--- src/rtl/riscv_pkg.sv ---
// Shared core constants and types used by the fetch queue.
// IFQ_FAULT_EN adds a per-entry instruction-fault bit to ifq_entry_t.
package riscv_pkg;

  localparam int XLEN = 32;
  localparam logic [XLEN-1:0] RESET_PC  = '0;
  localparam logic [31:0]     NOP_INSTR = 32'h0000_0013;

  typedef struct packed {
    logic [XLEN-1:0] pc;
    logic [31:0]     instr;
`ifdef IFQ_FAULT_EN
    logic            fault;
`endif
  } ifq_entry_t;

endpackage

--- src/rtl/sync_fifo.sv ---
// Synchronous FIFO with clear. Simultaneous push/pop on a full FIFO is accepted.
// DEPTH must be a power of two so the pointers wrap naturally.
module sync_fifo #(
  parameter int WIDTH = 8,
  parameter int DEPTH = 2
) (
  input  logic                         clk,
  input  logic                         rst,
  input  logic                         clear,
  input  logic                         push,
  input  logic                         pop,
  input  logic [WIDTH-1:0]             din,
  output logic [WIDTH-1:0]             dout,
  output logic                         full,
  output logic                         empty,
  output logic [$clog2(DEPTH+1)-1:0]   count
);

  localparam int AW = $clog2(DEPTH);
  localparam int CW = $clog2(DEPTH+1);

  logic [WIDTH-1:0] mem [DEPTH];
  logic [AW-1:0]    rd_ptr;
  logic [AW-1:0]    wr_ptr;
  logic [CW-1:0]    cnt;
  logic             do_push;
  logic             do_pop;

  assign empty   = (cnt == '0);
  assign full    = (cnt == CW'(DEPTH));
  assign count   = cnt;
  assign dout    = mem[rd_ptr];
  assign do_pop  = pop & ~empty;
  assign do_push = push & (~full | do_pop);

  always_ff @(posedge clk) begin
    if (rst || clear) begin
      rd_ptr <= '0;
      wr_ptr <= '0;
      cnt    <= '0;
    end else begin
      if (do_push) wr_ptr <= wr_ptr + AW'(1);
      if (do_pop)  rd_ptr <= rd_ptr + AW'(1);
      cnt <= cnt + CW'(do_push) - CW'(do_pop);
    end
  end

  // Storage is deliberately not reset; occupancy alone decides validity.
  always_ff @(posedge clk) begin
    if (do_push && !(rst || clear)) mem[wr_ptr] <= din;
  end

endmodule

--- src/rtl/ifetch_queue.sv ---
// Fetch queue between the PC register and decode: credit-limited imem requests,
// in-order response buffering, flush-time drop of wrong-path responses. Option: IFQ_FAULT_EN.
module ifetch_queue
  import riscv_pkg::*;
#(
  parameter int XLEN  = riscv_pkg::XLEN,
  parameter int DEPTH = 2
) (
  input  logic            clk,
  input  logic            rst,
  input  logic [XLEN-1:0] PCF,
  output logic            FetchStallF,
  output logic            imem_req_valid,
  input  logic            imem_req_ready,
  output logic [XLEN-1:0] imem_req_addr,
  input  logic            imem_rsp_valid,
  input  logic [31:0]     imem_rsp_data,
`ifdef IFQ_FAULT_EN
  input  logic            imem_rsp_err,
  output logic            InstrFaultD,
`endif
  input  logic            StallD,
  input  logic            FlushD,
  output logic            ValidD,
  output logic [31:0]     InstrD,
  output logic [XLEN-1:0] PCD,
  output logic [XLEN-1:0] PCPlus4D
);

  localparam int CW = $clog2(DEPTH+1);
  localparam int EW = $bits(ifq_entry_t);

  logic [CW-1:0]   outstanding;
  logic [CW-1:0]   drop;
  logic [CW-1:0]   count;
  logic [CW:0]     credit_sum;
  logic            fire;
  logic            rsp_keep;
  logic            empty;
  logic            deq;
  logic [XLEN-1:0] tag_pc;
  logic [EW-1:0]   head_bits;
  ifq_entry_t      rsp_entry;
  ifq_entry_t      head;

  logic            unused_tag_full;
  logic            unused_tag_empty;
  logic [CW-1:0]   unused_tag_count;
  logic            unused_instr_full;

  // Outstanding requests (dropped ones included) plus buffered entries never exceed DEPTH.
  assign credit_sum     = {1'b0, outstanding} + {1'b0, count};
  assign imem_req_valid = ~FlushD & ~rst & (credit_sum < (CW+1)'(DEPTH));
  assign imem_req_addr  = PCF;
  assign fire           = imem_req_valid & imem_req_ready;
  assign FetchStallF    = ~fire;

  assign rsp_keep = imem_rsp_valid & ~FlushD & (drop == '0);
  assign ValidD   = ~empty;
  assign deq      = ValidD & ~StallD & ~FlushD;

  always_comb begin
    rsp_entry       = '0;
    rsp_entry.pc    = tag_pc;
    rsp_entry.instr = imem_rsp_data;
`ifdef IFQ_FAULT_EN
    rsp_entry.fault = imem_rsp_err;
`endif
  end

  assign head     = ifq_entry_t'(head_bits);
  assign InstrD   = ValidD ? head.instr : NOP_INSTR;
  assign PCD      = ValidD ? head.pc : RESET_PC;
  assign PCPlus4D = PCD + XLEN'(4);
`ifdef IFQ_FAULT_EN
  assign InstrFaultD = ValidD & head.fault;
`endif

  // Every response retires one outstanding request, whether kept or dropped.
  always_ff @(posedge clk) begin
    if (rst) begin
      outstanding <= '0;
      drop        <= '0;
    end else begin
      outstanding <= outstanding + CW'(fire) - CW'(imem_rsp_valid);
      if (FlushD)
        drop <= outstanding - CW'(imem_rsp_valid);
      else if (imem_rsp_valid && drop != '0)
        drop <= drop - CW'(1);
    end
  end

  // Tags are never cleared on flush: dropped responses still consume them.
  sync_fifo #(.WIDTH(XLEN), .DEPTH(DEPTH)) u_tag_fifo (
    .clk   (clk),
    .rst   (rst),
    .clear (1'b0),
    .push  (fire),
    .pop   (imem_rsp_valid),
    .din   (PCF),
    .dout  (tag_pc),
    .full  (unused_tag_full),
    .empty (unused_tag_empty),
    .count (unused_tag_count)
  );

  sync_fifo #(.WIDTH(EW), .DEPTH(DEPTH)) u_instr_fifo (
    .clk   (clk),
    .rst   (rst),
    .clear (FlushD),
    .push  (rsp_keep),
    .pop   (deq),
    .din   (rsp_entry),
    .dout  (head_bits),
    .full  (unused_instr_full),
    .empty (empty),
    .count (count)
  );

endmodule

--- config.mk ---
export PLATFORM = ihp-sg13g2
export DESIGN_NAME = ifetch_queue
export DESIGN_NICKNAME = d
export VERILOG_FILES = /design/src/rtl/riscv_pkg.sv /design/src/rtl/sync_fifo.sv /design/src/rtl/ifetch_queue.sv
export SDC_FILE = /design/constraint.sdc
export NUM_CORES = 1
export LEC_CHECK = 0
export BUFFER_PORTS_ARGS = -buffer_cell sg13g2_buf_2
export CAP_MARGIN = 20
export CORE_UTILIZATION = 61
export DETAILED_ROUTE_END_ITERATION = 6
export PLACE_DENSITY = 0.88
export SYNTH_ARGS = -nofsm -noshare
export SYNTH_HDL_FRONTEND = slang
export SYNTH_HIERARCHICAL = 1
export SYNTH_SLANG_ARGS = --single-unit
--- constraint.sdc ---
create_clock -name clk -period 3.1 [get_ports clk]
set_input_delay 0.155 -clock clk [delete_from_list [all_inputs] [get_ports clk]]
set_output_delay 0.155 -clock clk [all_outputs]
set_load 0.02 [all_outputs]
==> results of run 1 <==
cell usage in the layout, fill, tap and decap left out, types with 6 or more instances in the layout:
master	count
dfrbpq_1	206
nand4_1	7
a21oi_1	7
nor2b_1	61
buf_2	202
tiehi	206
o21ai_1	13
nand3_1	10
buf_1	60
xor2_1	15
nand2_1	19
xnor2_1	15
nand2b_1	12
nor2_1	26
buf_16	28
mux2_1	281
inv_1	8
mux2_2	8
nor3_1	6
and2_1	8
cell type report:
| type | instances | area share |
|---|---|---|
| multi-input cells | 509 | 0.327 |
| tie cells | 210 | 0.0670 |
| clock inverters | 1 | 0.000319 |
| repair buffers | 262 | 0.0997 |
| inverters | 8 | 0.00191 |
| clock buffers | 33 | 0.0610 |
| flip-flops and latches | 206 | 0.443 |
worst paths after layout:
kind	startpoint	to	slack, ps	depth (start not counted)
hold reg to reg	u_tag_fifo/mem[0][27]	u_tag_fifo/mem[0][27]	310	1
setup / recovery	flip-flop	PCPlus4D[31]	370	9
hold / removal	FlushD	u_instr_fifo/count[1]	40	2
setup reg to reg	u_instr_fifo/count[0]	u_instr_fifo/mem[1][26]	960	7
registers in the layout, summed over array words and instances, names as in the netlist, named ones only:
register	count
u_instr_fifo/wr_ptr	1
u_tag_fifo/wr_ptr	1
u_instr_fifo/count	2
u_tag_fifo/count	2
u_instr_fifo/mem	128
outstanding	2
u_tag_fifo/mem	64
drop	2
u_instr_fifo/rd_ptr	1
u_tag_fifo/rd_ptr	1
power by group through the flow:
stage	registers (mW)	clock network (mW)	logic, mW
after floorplan	4.30	0	0.708
after global placement	4.35	0	0.842
after detailed placement	4.37	0	0.863
after CTS	4.34	2.18	0.872
after global routing	4.37	2.27	0.949
final	4.34	2.16	0.876
layer usage:
metal | vias up | global-route usage | wire length (µm)
Metal5 | - | 0 | 0
Metal1 | 3562 | - | -
Metal4 | 0 | 0.00170 | 812
Metal2 | 2882 | 0.246 | 17800
Metal3 | 94 | 0.150 | 13900
through the flow:
step            util  area, µm²
2_1_floorplan      -      20300
3_3_place_gp   0.701      21400
3_5_place_dp   0.701      21400
4_1_cts        0.747      22800
5_1_grt        0.747      22800
6_report       0.747      22800
==> reports/metrics.cfg, run 1 <==
[min_path]
holdCritPathClass = input port to flip-flop

[sta]
drv_slew = 0
finalClockSkew_ps = 7.20
hold_viol_final = 0
setup_viol = 0
holdWs_ps = 37.3
fmax_ghz = 0.366
drv_fanout = 0
tightest_slew_ps = 450
timing.final.crit_share = 0.881
rsz0062_at_grt = no
finalSetupTns_ps = 0
fin_ws_ps = 368
period_needed_ps = 2730
relSlewSlack = 0.821

[worst_setup_path]
cp_top_family = simple AND/OR/NAND/NOR gates
cp-end-kind = primary output
worst-path-buf-inv = 3
slowest_stage = nand4_1
critPathMaxFanout = 8
path_cells = buf_1 -> mux2_1 -> and4_1 -> and4_1 -> nand4_1 -> buf_1 -> nor4_2 -> xor2_1 -> buf_2
max_stage_delay_ps = 340
worst_setup_path_start_kind = flip-flop
worstPathRequired_ps = 2940
worstPathArrival_ps = 2580
path_class = flip-flop to primary output

[pwr]
p_clk_frac = 0.293
p_sw_mw = 1.22
seq_power_share = 0.588
cellLeakagePower_nw = 650
p_total_mw = 7.37
power.share.switching = 0.166
intPower_mw = 6.15
share_comb_of_total_power = 0.119
powerDensity_mw_per_mm2 = 324
ir_drop_v = 0.00260

[route]
ant_nets = 0
wl_per_cell_um = 26.4
detail_route.iter0.violations = 300
firstDrtPassIters = 4
vias = 6538
via_per_inst = 5.32
routed_wl_um = 32500
drcViolationCount = 0

[synthesis]
syn_area_mm2 = 0.0188
yosys_warnings = 5
syn_avg_cell_area_um2 = 23.3
synthCells = 806

[clock_tree]
clock_latency_ps = 300
hold_buffers = 0
cts_resized = 0
cts_tree = built
htreeDepth = 2
clk_pin_slew_ps = 30
clk_path_buf_depth = 3
cts_buffers = 31
cts_root_buffer = buf_8
cts_setup_buffers = 0
cts.sinks = 206

[grt]
overflow = 0
grt_pass1_wl_um = 50000
antenna_found_initial = 0
grt_pass1_vias = 7164
grt_usage = 0.0967
grt_max_degree = 9

[layout]
regArea_mm2 = 0.0101
drive_above_1_share = 0.203
nNetsFinal = 1298
area_delta_synth_final_pct = 21.2
num_antenna_cells = 0
fill_cells = 1241
final_cells = 1229
multi_input_area_mm2 = 0.00744

[floorplan]
coreArea_mm2 = 0.0305
dieArea_mm2 = 0.0443
taps = 0
die_y_um = 210
io-pin-count = 201
die_w_um = 210
core.rowCount = 46
start_util = 0.617

[placement]
dpl_worst_slack_ps = 755
gp_congestion = 0.525
portBuffers = 200
dp.cells = 1195
dp_hpwl_um = 26200

[outcome]
status = finished clean

[run]
maxCapViolCount = 0

Power figures use the tool's default switching activity.
==> run 2: changes to the inputs <==
==> constraint.sdc (replaced) <==
create_clock -name clk -period 3.1 [get_ports clk]
set_input_delay 0.155 -clock clk [delete_from_list [all_inputs] [get_ports clk]]
set_output_delay 0.155 -clock clk [all_outputs]
set_load 0.005 [all_outputs]
==> run 2 against run 1 <==
  * Clock skew up 2.3 ps
  * Register-to-register slack worse by 90 ps
  * Non-clock buffer count down 1
  * Cell area about the same
  * First-iteration DRC count down 0.33%
  * Count of clock-buffer cells in the layout unchanged
  * Sequential cell count unchanged
  * Setup slack worse by 89 ps
==> reports/metrics.cfg, run 2 (same netlist as run 1, synthesis figures left out) <==
[route]
via_per_inst = 5.31  ; -0.18%
drcViolationCount = 0  ; unchanged
detail_route.iter0.violations = 299  ; -0.33%
wl_per_cell_um = 26.1  ; -1.2%
firstDrtPassIters = 4  ; unchanged
vias = 6521  ; -0.26%
ant_nets = 0  ; unchanged
routed_wl_um = 32100  ; -1.3%

[worst_setup_path]
path_class = flip-flop to primary output
cp-end-kind = primary output
worst_setup_path_start_kind = flip-flop
critical_path.endpoint = PCPlus4D[25]
critPathMaxFanout = 8  ; unchanged
r2r-start = u_instr_fifo/count[0]
rr_worst_depth = 8  ; +1
worstPathArrival_ps = 2670  ; +90 ps
r2r-end = u_instr_fifo/mem[1][62]
r2r_setup_slack_ps = 870  ; -90 ps
worstPathRequired_ps = 2940  ; about the same

[layout]
nNetsFinal = 1297  ; -0.077%
drive_above_1_share = 0.204  ; +0.000979
area_delta_synth_final_pct = 21.1  ; about the same
regArea_mm2 = 0.0101  ; unchanged
reg_top3 = u_instr_fifo/mem x128, u_tag_fifo/mem x64
final_common_cell = mux2_1
final_cell_mix = 281 x mux2_1, 206 x dfrbpq_1, 206 x tiehi
multi_input_area_mm2 = 0.00744  ; unchanged
largest_reg_flops = 128  ; unchanged
top_register = u_instr_fifo/mem
num_antenna_cells = 0  ; unchanged
fill_cells = 1210  ; -2.5%

[clock_tree]
cts_tree = built
cts_resized = 0  ; unchanged
cts.sinks = 206  ; unchanged
cts_root_buffer = buf_8
hold_buffers = 0  ; unchanged
cts_buffers = 31  ; unchanged
cts_setup_buffers = 0  ; unchanged
clk_path_buf_depth = 3  ; unchanged
clock_latency_ps = 300  ; about the same
clk_pin_slew_ps = 30  ; about the same
htreeDepth = 2  ; unchanged

[grt]
grt_usage = 0.0954  ; -0.00138
grt_pass1_wl_um = 49500  ; -0.99%
antenna_found_initial = 0  ; unchanged
overflow = 0  ; unchanged
grt_max_degree = 9  ; unchanged
grt_pass1_vias = 7057  ; -1.5%

[sta]
finalClockSkew_ps = 9.49  ; +2.29 ps
drv_slew = 0  ; unchanged
timing.final.crit_share = 0.910  ; +0.0288
hold_viol_final = 0  ; unchanged
finalSetupTns_ps = 0  ; unchanged
setup_viol = 0  ; unchanged
relSlewSlack = 0.851  ; +0.0308
fmax_ghz = 0.354  ; -3.2%
drv_fanout = 0  ; unchanged
period_needed_ps = 2820  ; +89.4 ps
holdWs_ps = 61.2  ; +23.9 ps
rsz0062_at_grt = no
fin_ws_ps = 279  ; -89.4 ps
tightest_slew_ps = 373  ; -77.3 ps

[pwr]
ir_drop_v = 0.00414  ; +59%
cellLeakagePower_nw = 654  ; +0.66%
p_total_mw = 7.33  ; -0.59%
powerDensity_mw_per_mm2 = 322  ; -0.57%

[min_path]
holdCritPathClass = input port to flip-flop

[floorplan]
die_w_um = 210  ; unchanged
coreArea_mm2 = 0.0305  ; unchanged
taps = 0  ; unchanged
io-pin-count = 201  ; unchanged
dieArea_mm2 = 0.0443  ; unchanged
die_y_um = 210  ; unchanged
core.rowCount = 46  ; unchanged
start_util = 0.617  ; unchanged

[placement]
gp_congestion = 0.536  ; +1.9%
portBuffers = 200  ; unchanged
dp_hpwl_um = 26000  ; -0.87%
dpl_worst_slack_ps = 616  ; -139 ps

[outcome]
status = finished clean

[run]
maxCapViolCount = 0  ; unchanged

-- run 2: per-stage QoR --
stage	cells	cell area, µm²	util
5_1_grt	1228	22800	0.747
3_5_place_dp	1194	21400	0.701
6_report	1228	22800	0.747
4_1_cts	1228	22800	0.747
2_1_floorplan	1012	20300	-
3_3_place_gp	1194	21400	0.701
-- run 2: final cells by class --
cell class / count / area share
Tie cell: 210 / 0.0670
Inverter: 8 / 0.00191
Clock inverter: 1 / 0.000319
Multi-Input combinational cell: 509 / 0.327
Sequential cell: 206 / 0.444
Timing Repair Buffer: 261 / 0.0994
Clock buffer: 33 / 0.0610
-- run 2: power breakdown --
| group | total, mW | switching, mW | internal [mW] |
|---|---|---|---|
| Combinational | 0.843 | 0.300 | 0.542 |
| Sequential | 4.33 | 0.145 | 4.19 |
| Clock | 2.16 | 0.733 | 1.42 |
| Total | 7.33 | 1.18 | 6.15 |
-- run 2: worst min-delay path by stage --
stage,start,depth (start not counted),endpoint
floorplan,rst,1,outstanding[1]
global placement,u_tag_fifo/mem[1][31],1,u_tag_fifo/mem[1][31]
detailed placement,u_tag_fifo/mem[0][31],1,u_tag_fifo/mem[0][31]
CTS,imem_rsp_data[24],2,u_instr_fifo/mem[1][24]
global route,imem_rsp_data[4],2,u_instr_fifo/mem[1][4]
finish,imem_rsp_data[24],2,u_instr_fifo/mem[1][24]
-- run 2: critical path: stages, from the launching register on --
cell and delay [ps]:
dfrbpq_1 230, buf_1 210, buf_1 250, mux2_1 210, nand4_1 150, nor4_2 220, nand4_1 390, buf_1 210
nor4_1 230, xor2_1 170, buf_2 100
-- run 2: routing by layer --
metal	track usage	vias up	wire [µm]
Metal5	0	-	1
Metal4	0.000998	2	761
Metal3	0.144	112	13500
Metal2	0.248	2844	17800
Metal1	-	3563	-
==> run 3: changes to the inputs <==
--- a/config.mk
+++ b/config.mk
@@ -7,6 +7,7 @@
 export LEC_CHECK = 0
 export BUFFER_PORTS_ARGS = -buffer_cell sg13g2_buf_2
 export CAP_MARGIN = 20
+export CORE_ASPECT_RATIO = 1.5
 export CORE_UTILIZATION = 61
 export DETAILED_ROUTE_END_ITERATION = 6
 export PLACE_DENSITY = 0.88
==> run 3 against run 2 <==
  * Register-to-register slack better by 150 ps
  * First-iteration DRC count increased by 7.0%
  * Via count grew 1.1%
  * Sequential cell count did not move
  * Setup slack improved by 45 ps
  * Worst hold slack worse by 29 ps
  * Largest cell class unchanged
  * Largest power group unchanged
==> reports/metrics.cfg, run 3 (same netlist as run 1, synthesis figures left out) <==
[layout]
reg_top3 = u_instr_fifo/mem x128, u_tag_fifo/mem x64
nNetsFinal = 1299  ; +0.15%
area_delta_synth_final_pct = 21.2  ; about the same
design_area_mm2 = 0.0228  ; about the same
drive_above_1_share = 0.202  ; -0.00114
top_register = u_instr_fifo/mem
post-route-util = 0.754  ; +0.00752
num_antenna_cells = 0  ; unchanged
largest_reg_flops = 128  ; unchanged
fill_cells = 1216  ; +0.50%
final_common_cell = mux2_1
final_cell_mix = 281 x mux2_1, 206 x dfrbpq_1, 206 x tiehi

[clock_tree]
cts_setup_buffers = 0  ; unchanged
cts_buffers = 31  ; unchanged
cts_tree = built
cts_root_buffer = buf_8
hold_buffers = 0  ; unchanged
cts.sinks = 206  ; unchanged
clock_latency_ps = 290  ; about the same
cts_resized = 0  ; unchanged
htreeDepth = 2  ; unchanged
clk_path_buf_depth = 3  ; unchanged
clk_pin_slew_ps = 30  ; about the same

[pwr]
p_clk_frac = 0.294  ; about the same
seq_power_share = 0.591  ; about the same
p_sw_mw = 1.19  ; +0.90%
share_comb_of_total_power = 0.116  ; about the same
intPower_mw = 6.15  ; about the same
powerDensity_mw_per_mm2 = 322  ; about the same
p_total_mw = 7.34  ; +0.15%
ir_drop_v = 0.00518  ; +25%
power.share.switching = 0.162  ; +0.00121
cellLeakagePower_nw = 631  ; -3.5%

[worst_setup_path]
worst_setup_path_start_kind = flip-flop
cp-end-kind = primary output
path_class = flip-flop to primary output
worstPathArrival_ps = 2620  ; -50 ps
worstPathRequired_ps = 2940  ; about the same
critPathMaxFanout = 8  ; unchanged

[sta]
tightest_slew_ps = 441  ; +68.6 ps
finalSetupTns_ps = 0  ; unchanged
relSlewSlack = 0.824  ; -0.0274
timing.final.crit_share = 0.896  ; -0.0145
rsz0062_at_grt = no
period_needed_ps = 2780  ; -45.0 ps
fmax_ghz = 0.360  ; +1.6%
drv_slew = 0  ; unchanged
setup_viol = 0  ; unchanged
drv_fanout = 0  ; unchanged
hold_viol_final = 0  ; unchanged
finalClockSkew_ps = 4.02  ; -5.47 ps

[floorplan]
die_y_um = 250  ; +19%
start_util = 0.622  ; +0.00586
coreArea_mm2 = 0.0302  ; -0.94%
die_w_um = 178  ; -15%
taps = 0  ; unchanged
core.rowCount = 56  ; +22%
dieArea_mm2 = 0.0446  ; +0.57%
io-pin-count = 201  ; unchanged

[route]
detail_route.iter0.violations = 320  ; +7.0%
via_per_inst = 5.36  ; +0.94%
route.metal4.wl_um = 609  ; -20%
wl_per_cell_um = 26.3  ; +0.86%
wl_metal3_um = 13300  ; -1.6%
routed_wl_um = 32400  ; +1.0%
drcViolationCount = 0  ; unchanged
vias = 6593  ; +1.1%
drt-metal2-wl_um = 18500  ; +3.9%
ant_nets = 0  ; unchanged
firstDrtPassIters = 4  ; unchanged

[placement]
place_area_mm2 = 0.0214  ; about the same
gp_congestion = 0.511  ; -4.5%
dp_hpwl_um = 25800  ; -0.47%
portBuffers = 200  ; unchanged

[run]
maxCapViolCount = 0  ; unchanged

[grt]
grt_pass1_wl_um = 49700  ; +0.52%
overflow = 0  ; unchanged
grt_pass1_vias = 7075  ; +0.26%
grt_usage = 0.0964  ; +0.00104
grt_max_degree = 9  ; unchanged
antenna_found_initial = 0  ; unchanged

[outcome]
status = finished clean

[min_path]
holdCritPathClass = input port to flip-flop

[run 3: per-stage QoR]
| stage | setup slack, ps | hold slack [ps] | std cells |
|---|---|---|---|
| after floorplan | 1290 | 208 | 1012 |
| after global placement | 743 | 308 | 1196 |
| after detailed placement | 672 | 309 | 1196 |
| after CTS | 323 | 18.0 | 1230 |
| after global routing | 125 | 15.2 | 1230 |
| final | 324 | 32.1 | 1230 |
[run 3: area by class of cell]
type                            instances  area, µm²  share of cell area
Inverter                                8       43.5             0.00191
Clock inverter                          1       7.26            0.000319
Timing Repair Buffer                  263       2280              0.0999
Tie cell                              210       1520              0.0669
Clock buffer                           33       1390              0.0610
Sequential cell                       206      10100               0.443
Multi-Input combinational cell        509       7440               0.327
[run 3: critical path: stages (launching register included)]
cell      delay [ps]
dfrbpq_1         230
buf_1            180
buf_1            240
mux2_1           210
nand4_1          170
nor4_2           250
nand4_1          450
buf_1            240
nor3_2           130
xor2_1           120
buf_2             90
[run 3: metal layers]
layer   part of all wire  GRT usage  vias to the layer above
Metal1                 -          -                     3572
Metal5                 0          0                        -
Metal3              0.41      0.139                       80
Metal4             0.019    0.00110                        0
Metal2              0.57      0.257                     2941
[run 3: power by group through the flow]
stage | Combinational, mW | Clock (mW) | Sequential (mW)
2_1_floorplan | 0.675 | 0 | 4.30
4_1_cts | 0.846 | 2.18 | 4.34
6_report | 0.851 | 2.16 | 4.34
3_3_place_gp | 0.819 | 0 | 4.35
3_5_place_dp | 0.836 | 0 | 4.37
5_1_grt | 0.924 | 2.27 | 4.37
[run 3: final timing paths]
kind,startpoint,endpoint,slack (ps),cells after the start
max,flip-flop,PCPlus4D[30],320,10
min,FlushD,u_instr_fifo/count[0],30,2
max reg2reg,u_instr_fifo/count[1],u_tag_fifo/mem[0][5],1020,10
min reg2reg,u_tag_fifo/mem[1][12],u_tag_fifo/mem[1][12],310,1
